## src/rtl/spi_pkg.sv

```systemverilog
// Shared types and constants for the SPI master core.
package spi_pkg;

    localparam int SPI_DATA_W = 8;
    localparam int SPI_DIV_W  = 6;

    // Bit positions inside mode_i
    localparam int CPOL_BIT = 1;
    localparam int CPHA_BIT = 0;

    typedef enum logic [2:0] {
        IDLE,
        LOAD,
        LEAD,
        XFER,
        TRAIL
    } spi_state_t;

endpackage

```

## src/rtl/spi_clk_gen.sv

```systemverilog
// Half-period timer: pulses tick on the last cycle of every half-period while run is high.
module spi_clk_gen #(
    parameter int CNT_W = 7
) (
    input  logic             pclk_i,
    input  logic             prst_i,
    input  logic             run,
    input  logic [CNT_W-1:0] half,
    output logic             tick
);

    logic [CNT_W-1:0] cnt;

    assign tick = run && (cnt == half - 1'b1);

    always_ff @(posedge pclk_i or posedge prst_i) begin
        if (prst_i) begin
            cnt <= '0;
        end else if (!run || tick) begin
            cnt <= '0;
        end else begin
            cnt <= cnt + 1'b1;
        end
    end

endmodule

```

## src/rtl/spi_master_core.sv

```systemverilog
// Byte-wide SPI master: CPOL/CPHA modes, SCLK half-period = clk_div_i+1 pclk cycles.
module spi_master_core
    import spi_pkg::*;
#(
    parameter int DATA_W = SPI_DATA_W,
    parameter int DIV_W  = SPI_DIV_W
) (
    input  logic              pclk_i,
    input  logic              prst_i,
    input  logic              write_i,
    input  logic              enable_i,
    input  logic [DATA_W-1:0] tx_data_i,
    input  logic [1:0]        mode_i,
    input  logic [DIV_W-1:0]  clk_div_i,
    input  logic              miso_i,
    output logic              busy_o,
    output logic [DATA_W-1:0] rx_data_o,
    output logic              done_o,
    output logic              sclk_o,
    output logic              mosi_o,
    output logic              cs_n_o,
    output spi_state_t        dbg_state_o
);

    localparam int EC_W = $clog2(2 * DATA_W);
    localparam logic [EC_W-1:0] LAST_EDGE = EC_W'(2 * DATA_W - 1);

    // Handshake: a rising edge of (write_i & enable_i) seen in IDLE starts one
    // transfer; busy_o stays high until the transfer ends, and done_o pulses in
    // the same cycle busy_o falls and rx_data_o updates. Edges while busy are dropped.

    spi_state_t         state;
    logic               req_d;
    logic [DATA_W-1:0]  tx_sr;
    logic [DATA_W-1:0]  rx_sr;
    logic [1:0]         mode_q;
    logic [DIV_W:0]     half_q;
    logic [EC_W-1:0]    edge_cnt;

    logic req;
    logic start;
    logic run;
    logic tick;
    logic lead_edge;
    logic sample_edge;

    assign req         = write_i & enable_i;
    assign start       = req & ~req_d;
    assign run         = (state == LEAD) || (state == XFER) || (state == TRAIL);
    assign lead_edge   = ~edge_cnt[0];
    // CPHA=0 samples on leading edges, CPHA=1 on trailing edges
    assign sample_edge = lead_edge ^ mode_q[CPHA_BIT];
    assign dbg_state_o = state;

    spi_clk_gen #(
        .CNT_W(DIV_W + 1)
    ) u_clk_gen (
        .pclk_i(pclk_i),
        .prst_i(prst_i),
        .run   (run),
        .half  (half_q),
        .tick  (tick)
    );

    always_ff @(posedge pclk_i or posedge prst_i) begin
        if (prst_i) begin
            state     <= IDLE;
            req_d     <= 1'b0;
            tx_sr     <= '0;
            rx_sr     <= '0;
            mode_q    <= '0;
            half_q    <= '0;
            edge_cnt  <= '0;
            busy_o    <= 1'b0;
            rx_data_o <= '0;
            done_o    <= 1'b0;
            sclk_o    <= 1'b0;
            mosi_o    <= 1'b0;
            cs_n_o    <= 1'b1;
        end else begin
            req_d  <= req;
            done_o <= 1'b0;
            case (state)
                IDLE: begin
                    sclk_o <= mode_i[CPOL_BIT];
                    cs_n_o <= 1'b1;
                    mosi_o <= 1'b0;
                    busy_o <= 1'b0;
                    if (start) begin
                        busy_o <= 1'b1;
                        state  <= LOAD;
                    end
                end
                LOAD: begin
                    tx_sr    <= tx_data_i;
                    rx_sr    <= '0;
                    mode_q   <= mode_i;
                    half_q   <= {1'b0, clk_div_i} + 1'b1;
                    edge_cnt <= '0;
                    sclk_o   <= mode_i[CPOL_BIT];
                    cs_n_o   <= 1'b0;
                    mosi_o   <= mode_i[CPHA_BIT] ? 1'b0 : tx_data_i[DATA_W-1];
                    state    <= LEAD;
                end
                LEAD: begin
                    if (tick) state <= XFER;
                end
                XFER: begin
                    if (tick) begin
                        sclk_o   <= ~sclk_o;
                        edge_cnt <= edge_cnt + 1'b1;
                        if (sample_edge) begin
                            rx_sr <= {rx_sr[DATA_W-2:0], miso_i};
                        end else if (edge_cnt != LAST_EDGE) begin
                            mosi_o <= mode_q[CPHA_BIT] ? tx_sr[DATA_W-1] : tx_sr[DATA_W-2];
                            tx_sr  <= tx_sr << 1;
                        end
                        if (edge_cnt == LAST_EDGE) state <= TRAIL;
                    end
                end
                TRAIL: begin
                    if (tick) begin
                        sclk_o    <= mode_q[CPOL_BIT];
                        cs_n_o    <= 1'b1;
                        mosi_o    <= 1'b0;
                        busy_o    <= 1'b0;
                        rx_data_o <= rx_sr;
                        done_o    <= 1'b1;
                        state     <= IDLE;
                    end
                end
                default: state <= IDLE;
            endcase
        end
    end

endmodule

```

## config.mk

```make
export PLATFORM = ihp-sg13g2
export DESIGN_NAME = spi_master_core
export DESIGN_NICKNAME = d
export VERILOG_FILES = /design/src/rtl/spi_pkg.sv /design/src/rtl/spi_clk_gen.sv /design/src/rtl/spi_master_core.sv
export SDC_FILE = /design/constraint.sdc
export NUM_CORES = 1
export LEC_CHECK = 0
export BUFFER_PORTS_ARGS = -buffer_cell sg13g2_buf_2
export CORE_MARGIN = 22
export CORE_UTILIZATION = 52
export DETAILED_ROUTE_END_ITERATION = 8
export PLACE_DENSITY_LB_ADDON = 0.3
export SLEW_MARGIN = 30
export SYNTH_ARGS = -nofsm -noshare
export SYNTH_HDL_FRONTEND = slang
export SYNTH_HIERARCHICAL = 1
export SYNTH_SLANG_ARGS = --single-unit
```

## constraint.sdc

```tcl
create_clock -name pclk_i -period 2.03 [get_ports pclk_i]
set_clock_uncertainty 0.2 [all_clocks]
set_input_delay 0.1015 -clock pclk_i [delete_from_list [all_inputs] [get_ports pclk_i]]
set_output_delay 0.1015 -clock pclk_i [all_outputs]
set_load 0.05 [all_outputs]
```

# Word level (Yosys, flattened, before mapping)
# Cells that the tools add are included.
[totals]
reg_bits = 53
latch_bits = 0
mem_bits_rw = 0
romBits = 0
inputBits = 21
output_inout_bits = 16
wordCells = 92
memories = 0
[classes]
addsub = 4
multipliers = 0
n_div = 0
n_lt_le_gt_ge = 0
n_eq_ne = 15
n_shift = 0
mux = 32
bitwise_logic = 6
n_reduce_logical = 21
[op_table]
columns = ["op", "count"]
rows = [
  ["$mux W8", 5],
  ["$pmux W8 S2", 2],
  ["$mux W3", 5],
  ["$pmux W3 S5", 1],
  ["$mux W1", 12],
  ["$ne A2 B1 Y1 const B", 5],
  ["$reduce_and A5 Y1", 2],
  ["$pmux W4 S2", 1],
  ["$reduce_and A2 Y1", 4],
  ["$add A6 B1 Y7 const B", 1],
  ["$add A7 B1 Y7 const B", 1],
  ["$eq A7 B7 Y1", 1],
  ["$mux W7", 1],
  ["$sub A7 B1 Y7 const B", 1],
  ["$eq A3 B2 Y1 const B", 2],
  ["$ne A2 B2 Y1 const B", 3],
  ["$pmux W1 S3", 2],
  ["$reduce_and A3 Y1", 2],
  ["$reduce_bool A3 Y1", 2],
  ["$add A4 B1 Y4 const B", 1],
  ["$eq A4 B4 Y1 const B", 1],
  ["$mux W4", 1],
  ["$ne A4 B4 Y1 const B", 1],
  ["$pmux W1 S4", 1],
  ["14 further kinds", 20],
]

# Logic depth before layout (Yosys ltp)
# Gate-level depths: netlist (run 1).
[depth]
word_depth = 6
ltp_mapped = 10
ltp_nobuf = 9

# Cells and area by module
# Netlist (run 1), hierarchy kept.
[modules_own_cells]
columns = ["module", "n_inst", "cells_per_inst", "area_per_inst_um2", "seq_area_each_um2"]
rows = [
  ["spi_master_core", 1, 215, 3928.1, 2253.5],
  ["spi_clk_gen", 1, 55, 874.5, 342.9],
]

# Worst setup path after synthesis (run 1)
# OpenSTA, ideal clock, no wires.
[synth_timing]
path_kind = "flip-flop to flip-flop"
from = "register half_q[1]"
to = "register rx_data_o[0]"
setup_time_ns = 0.121
t_arrival_ns = 1.602
t_required_ns = 1.709
path_slack_ns = 0.108
stages_incl_launch_ff = 11
n_path_buf = 1
period_less_slack_ns = 1.922
cell_sequence = "dfrbpq_1 nor4_2 nor2b_1 a22oi_1 nor4_2 and2_1 inv_1 nor2_1 nand3_1 buf_1 mux2_1"
[synth_between]
elab_chain_len = 4
[synth_lines]
columns = ["item", "line_no", "source"]
rows = [
  ["start, declared", "spi_master_core.sv:37", "logic [DIV_W:0] half_q;"],
  ["start signal, assigned", "spi_master_core.sv:98", "half_q <= {1'b0, clk_div_i} + 1'b1;"],
  ["$sub A7 B1 Y7", "spi_clk_gen.sv:14", "assign tick = run && (cnt == half - 1'b1);"],
  ["$eq A7 B7 Y1", "spi_clk_gen.sv:14", ""],
  ["$logic_and A1 B1 Y1", "spi_clk_gen.sv:14", ""],
  ["net tick", "spi_master_core.sv:43", "logic tick;"],
  ["$reduce_and A2 Y1 (no source line)", "n/a", ""],
  ["end signal, assigned", "spi_master_core.sv:127", "rx_data_o <= rx_sr;"],
  ["end, declared", "spi_master_core.sv:17", "output logic [DATA_W-1:0] rx_data_o,"],
]
# The timed path passes the listed nets, and every way through them passes these cells.
# A chain may end at the register's enable or synchronous reset.

# Worst setup path after layout (run 1)
[layout_timing]
from = "register half_q[2]"
to = "register rx_data_o[3]"
# Same word-level chain as after synthesis.

==> out/results.ini, run 1 <==
[outcome]
status = complete, no violations

[yosys]
synth_nets = 291
synth_xor_xnor_area_share_pct = 5.44
synth_compound_area_share_pct = 11.0
postSynthRegisterBits = 53
synthMuxAreaShare_pct = 5.29
yosysSeqAreaShare_pct = 54.1
synthSimpleGateAreaFrac_pct = 19.9
ys.warnings.count = 4
synth_comb_area_leader = simple AND/OR/NAND/NOR gates
netlist_area_sq_um = 4800
synthCells = 270
synth.distinct_cells = 27
synth_area_per_cell_sq_um = 17.8

[global_routing]
grt_pass1_vias = 2205
grt_pass1_wl_um = 13800
antenna_found_initial = 0
grt_max_degree = 9
grt.total_usage_pct = 6.21
grt-ovfl-total = 0

[setup_path]
cp_num_buf_inv = 2
cp_num_cells = 10
crit_path_max_incr_delay_ns = 0.24
cpMostUsedCell = mux2_1
worstPathCellList = nor2b_1, mux2_1, a21oi_2, nor4_2, and2_1, inv_1, nor2_1, nand3_1, buf_4, mux2_1
arrival_ns = 1.81
start_kind = flop
rr_worst_depth = 10
crit_slowest_cell = dfrbpq_1
worstPathRequired_ns = 1.94
critPathCaptureType = flop
criticalPathCategory = reg -> reg
path_max_fanout = 8
worst-r2r-setup-slack_ns = 0.13
crit_family = simple AND/OR/NAND/NOR gates

[cells_and_area]
drive_above_1_share_pct = 16.1
layout_common_cells = 51 x dfrbpq_1, 37 x buf_2, 24 x inv_1, 22 x nand2_1, 22 x buf_1
syn_to_final_growth_pct = 19.6
nets = 374
final_util_pct = 63.3
diodes = 0
final_common_cell = dfrbpq_1
fillerInstances = 454

[sta]
finalMaxSlewViolations = 0
rsz0062_at_grt = no
final_hold_viol_count = 0
timing.fmax_mhz = 527
setup_slack_ns = 0.131
tightest_slew_ns = 0.325
fin_crit_ns = 1.90
fin_crit_sh_pct = 93.5
drv_fanout = 0
hold_slack_ns = 0.00671
setup_viol = 0
slew_headroom_pct = 87.0

[clock_tree]
insertion_delay_ns = 0.23
cts_htree_levels = 3
clkTransAtPathRegs_ns = 0.05
root_buffer = buf_4
clk_path_buf_depth = 2
cts_sinks = 53
cts_tree = done
cts_buffers = 9

[placed_design]
port_buffers = 36
gp_congestion = 0.479
dp_hpwl_um = 6240
dpl_worst_slack_ns = -0.0317

[detailed_routing]
avgViaCountPerCell = 5.90
first_iter_violations = 124
ant_nets = 0
num_vias = 2088
routed_wl_um = 8510
drt-pass1-iter-count = 4
route.detailed.drc = 0
wl_per_cell_um = 24.0

[floorplan]
core_sq_um = 9070
io_pins = 37
dieArea_sq_um = 19600
die_x_um = 140
nWellTaps = 0
num_rows = 25
die_h_um = 140
initial_core_util_pct = 52.9

[worst_hold_path]
hold_path_class = in -> async

[power_and_ir_drop]
power.leakage_nw = 244
p_per_area_nw_per_um2 = 596
ir_worst_vdd_mv = 5.94

[flow_run]
maxCapViolCount = 0

worst reg2reg max path, stage delays in order, from the launching register on:
cell	delay, ns
dfrbpq_1	0.24
nor2b_1	0.17
mux2_1	0.14
a21oi_2	0.08
nor4_2	0.18
and2_1	0.15
inv_1	0.09
nor2_1	0.11
nand3_1	0.14
buf_4	0.14
mux2_1	0.14
registers in the layout (all words and copies together), names as in the netlist:
name           count
done_o             1
rx_sr              8
mode_q             2
tx_sr              8
u_clk_gen/cnt      7
mosi_o             1
rx_data_o          8
cs_n_o             1
req_d              1
edge_cnt           4
half_q             7
dbg_state_o        3
sclk_o             1
busy_o             1
report_power, final:
group | switching, mW | internal, mW | total, mW
clock | 0.212 | 0.168 | 0.380
combinational | 0.564 | 0.456 | 1.02
sequential | 0.183 | 1.84 | 2.02
total | 0.958 | 2.47 | 3.42
cell usage after synthesis (all sizes together):
master / instances / area (sq um)
dfrbpq: 53 / 2600
a21o: 12 / 152
xor2: 9 / 131
nand2: 23 / 167
nand3: 8 / 72.6
xnor2: 9 / 131
nor2b: 8 / 72.6
and2: 14 / 127
mux2: 14 / 254
nand2b: 8 / 72.6
nand4: 5 / 54.4
or2: 2 / 18.1
a22oi: 3 / 32.5
nor2: 18 / 131
o21ai: 20 / 181
a221oi: 8 / 116
and4: 1 / 14.5
inv: 21 / 114
buf: 9 / 90.7
a21oi: 5 / 45.4
nand3b: 2 / 25.4
nor4: 4 / 76.2
nor3: 14 / 127
repair_timing:
item,4_1_cts,5_1_grt
hold buffers,20,0
endpoints found under the setup margin,9,19
setup buffers,1,4
endpoints found under the hold margin,23,0
resized for setup,1,10
pin swaps,1,7
cell families (layout without fill, tap and decap cells):
logic type      count (synthesis)  in the layout
simple gates                  107            107
flops                          53             53
compound gates                 48             48
buf+inv                        30            114
xor+xnor                       18             18
mux                            14             14
area by class of cell:
| class | instances | area, sq um | share of cell area [%] |
|---|---|---|---|
| Clock buffer | 9 | 131 | 2.27 |
| Inverter | 21 | 114 | 1.99 |
| Timing Repair Buffer | 81 | 860 | 15.0 |
| Multi-Input combinational cell | 187 | 2020 | 35.2 |
| Clock inverter | 3 | 16.3 | 0.284 |
| Sequential cell | 53 | 2600 | 45.3 |
worst paths after layout:
check                           from           end
setup / recovery           half_q[2]  rx_data_o[3]
hold / removal                prst_i      rx_sr[5]
setup reg to reg           half_q[2]  rx_data_o[3]
hold reg to reg               busy_o        busy_o
max in group asynchronous     prst_i         req_d
min in group pclk_i           busy_o        busy_o
layer usage:
layer,routed length [um],GRT usage (%)
Metal5,12,0
Metal4,110,0
Metal3,3460,9.11
Metal2,4920,16.7
per-stage QoR:
stage | TNS (ns) | instances | total power, mW | cell area (sq um)
global placement | 0 | 317 | 2.96 | 5190
floorplan | 0 | 270 | 2.76 | 4800
global route | 0 | 354 | 3.61 | 5740
finish | 0 | 354 | 3.42 | 5740
detailed placement | -0.145 | 317 | 2.99 | 5190
CTS | 0 | 350 | 3.39 | 5670
Power figures use the tool's default switching activity.
==> inputs of run 2 (changes only) <==
--- a/config.mk
+++ b/config.mk
@@ -10,6 +10,7 @@
 export CORE_UTILIZATION = 52
 export DETAILED_ROUTE_END_ITERATION = 8
 export PLACE_DENSITY_LB_ADDON = 0.3
+export RECOVER_POWER = 100
 export SLEW_MARGIN = 30
 export SYNTH_ARGS = -nofsm -noshare
 export SYNTH_HDL_FRONTEND = slang
==> out/results.ini, run 2 (synthesis gave the netlist of run 1 again) <==
[outcome]
status = complete, no violations

[detailed_routing]
ant_nets = 0  ; unchanged
num_vias = 2082  ; -0.29%
wl_per_cell_um = 24.1  ; +0.31%
drt-pass1-iter-count = 4  ; unchanged
avgViaCountPerCell = 5.88  ; -0.29%
first_iter_violations = 145  ; +17%
route.detailed.drc = 0  ; unchanged
routed_wl_um = 8530  ; +0.31%

[placed_design]
post_dp_cell_area_sq_um = 5190  ; unchanged
gp_congestion = 0.479  ; unchanged
dp_hpwl_um = 6240  ; unchanged
dp_cells = 317  ; unchanged
port_buffers = 36  ; unchanged

[clock_tree]
clk_path_buf_depth = 2  ; unchanged
clkTransAtPathRegs_ns = 0.05  ; about the same
insertion_delay_ns = 0.23  ; about the same
cts_sinks = 53  ; unchanged
cts_htree_levels = 3  ; unchanged
cts_tree = done
root_buffer = buf_4
cts_buffers = 9  ; unchanged

[setup_path]
arrival_ns = 1.82  ; about the same
crit_slowest_cell = dfrbpq_1
cpMostUsedCell = mux2_1
criticalPathCategory = reg -> reg
cp_num_buf_inv = 2  ; unchanged
worstPathRequired_ns = 1.95  ; about the same
start_kind = flop
worstPathCellList = nor2b_1, mux2_1, a21oi_2, nor4_2, and2_1, buf_8, buf_1, nand2b_1, a21oi_1, nor2_1, mux2_1
crit_path_max_incr_delay_ns = 0.24  ; about the same
critPathCaptureType = flop
crit_family = simple AND/OR/NAND/NOR gates
path_max_fanout = 8  ; unchanged

[sta]
fin_crit_ns = 1.91  ; +0.00884 ns
tightest_slew_ns = 0.325  ; +0.0000551 ns
hold_slack_ns = 0.0119  ; +0.00518 ns
drv_fanout = 0  ; unchanged
rsz0062_at_grt = no
final_hold_viol_count = 0  ; unchanged
setup_tns_ns = 0  ; unchanged
setup_viol = 0  ; unchanged
timing.fmax_mhz = 524  ; -0.46%
fin_crit_sh_pct = 94.0  ; +0.44 points
slew_headroom_pct = 87.0  ; about the same
finalMaxSlewViolations = 0  ; unchanged

[cells_and_area]
regArea_sq_um = 2600  ; unchanged
syn_to_final_growth_pct = 18.9
stdcell_count = 354  ; unchanged
nets = 374  ; unchanged
diodes = 0  ; unchanged
drive_above_1_share_pct = 11.0  ; -5.1 points
multiInputGateArea_sq_um = 2020  ; unchanged
layout_common_cells = 51 x dfrbpq_1, 40 x buf_1, 24 x inv_1, 22 x nand2_1
reg_top3 = rx_data_o (8), rx_sr (8), tx_sr (8)
stdcell_area_sq_um = 5710  ; -0.57%
final_common_cell = dfrbpq_1
fillerInstances = 464  ; +2.2%

[floorplan]
num_rows = 25  ; unchanged
die_x_um = 140  ; unchanged
die_h_um = 140  ; unchanged
io_pins = 37  ; unchanged
nWellTaps = 0  ; unchanged
initial_core_util_pct = 52.9  ; unchanged
core_sq_um = 9070  ; unchanged
dieArea_sq_um = 19600  ; unchanged

[global_routing]
grt.total_usage_pct = 6.21  ; unchanged
grt_max_degree = 9  ; unchanged
grt-ovfl-total = 0  ; unchanged
grt_pass1_wl_um = 13800  ; unchanged
antenna_found_initial = 0  ; unchanged
grt_pass1_vias = 2205  ; unchanged

[power_and_ir_drop]
ir_worst_vdd_mv = 5.91  ; -0.63%
power.leakage_nw = 244  ; -0.27%
p_per_area_nw_per_um2 = 598  ; +0.33%
power.total_mw = 3.42  ; -0.24%

[flow_run]
maxCapViolCount = 0  ; unchanged

[worst_hold_path]
hold_path_class = in -> async

run 2: changes by cell type in the layout (fill, tap and decap cells not counted):
| cell | delta |
|---|---|
| buf_2 | -18 |
| buf_1 | +18 |
run 2: cell type report:
cell class / count / share of cell area [%]
Sequential cell: 53 / 45.5
Multi-Input combinational cell: 187 / 35.4
Timing Repair Buffer: 81 / 14.5
Inverter: 21 / 2.00
Clock buffer: 9 / 2.29
Clock inverter: 3 / 0.286
run 2: per-stage QoR:
step / worst slack, ns / util (%)
after global placement: 0.118 / 57.2
final: 0.123 / 63.0
after CTS: 0.0432 / 62.5
after global routing: 0.00635 / 63.0
after detailed placement: -0.0317 / 57.2
after floorplan: 0.108 / -
run 2: per-layer routing:
| metal | vias to the layer above | wire length, um | track usage [%] |
|---|---|---|---|
| Metal1 | 1136 | - | - |
| Metal5 | - | 0 | 0 |
| Metal2 | 930 | 4960 | 16.7 |
| Metal3 | 16 | 3510 | 9.11 |
| Metal4 | 0 | 68 | 0 |
run 2: what timing repair did:
item                                    in CTS  in global routing
endpoints found under the hold margin       23                  0
setup buffers                                1                  4
endpoints found under the setup margin       9                 19
gates resized for setup                      1                 10
pin swaps                                    1                  7
hold buffers                                20                  0
run 2: worst reg2reg max path: stages, from the launching register on:
cell,delay (ns)
dfrbpq_1,0.24
nor2b_1,0.17
mux2_1,0.14
a21oi_2,0.08
nor4_2,0.18
and2_1,0.15
buf_8,0.10
buf_1,0.14
nand2b_1,0.11
a21oi_1,0.10
nor2_1,0.06
mux2_1,0.14
run 2: report_power, final:
group          internal, mW  total, mW  switching (mW)
sequential             1.84       2.02           0.182
clock                 0.168      0.380           0.212
combinational         0.445       1.01           0.566
run 2: path summary, 6_finish.rpt:
| check | depth (start not counted) | startpoint | slack [ns] | to |
|---|---|---|---|---|
| worst max register to register | 11 | half_q[2] | 0.12 | mosi_o |
| worst min register to register | 2 | busy_o | 0.10 | busy_o |
| worst max-delay path | 11 | half_q[2] | 0.12 | mosi_o |
| worst min-delay path | 2 | prst_i | 0.01 | rx_sr[5] |
| min in group pclk_i | 2 | busy_o | 0.10 | busy_o |
| max in group asynchronous | 4 | prst_i | 1.07 | req_d |
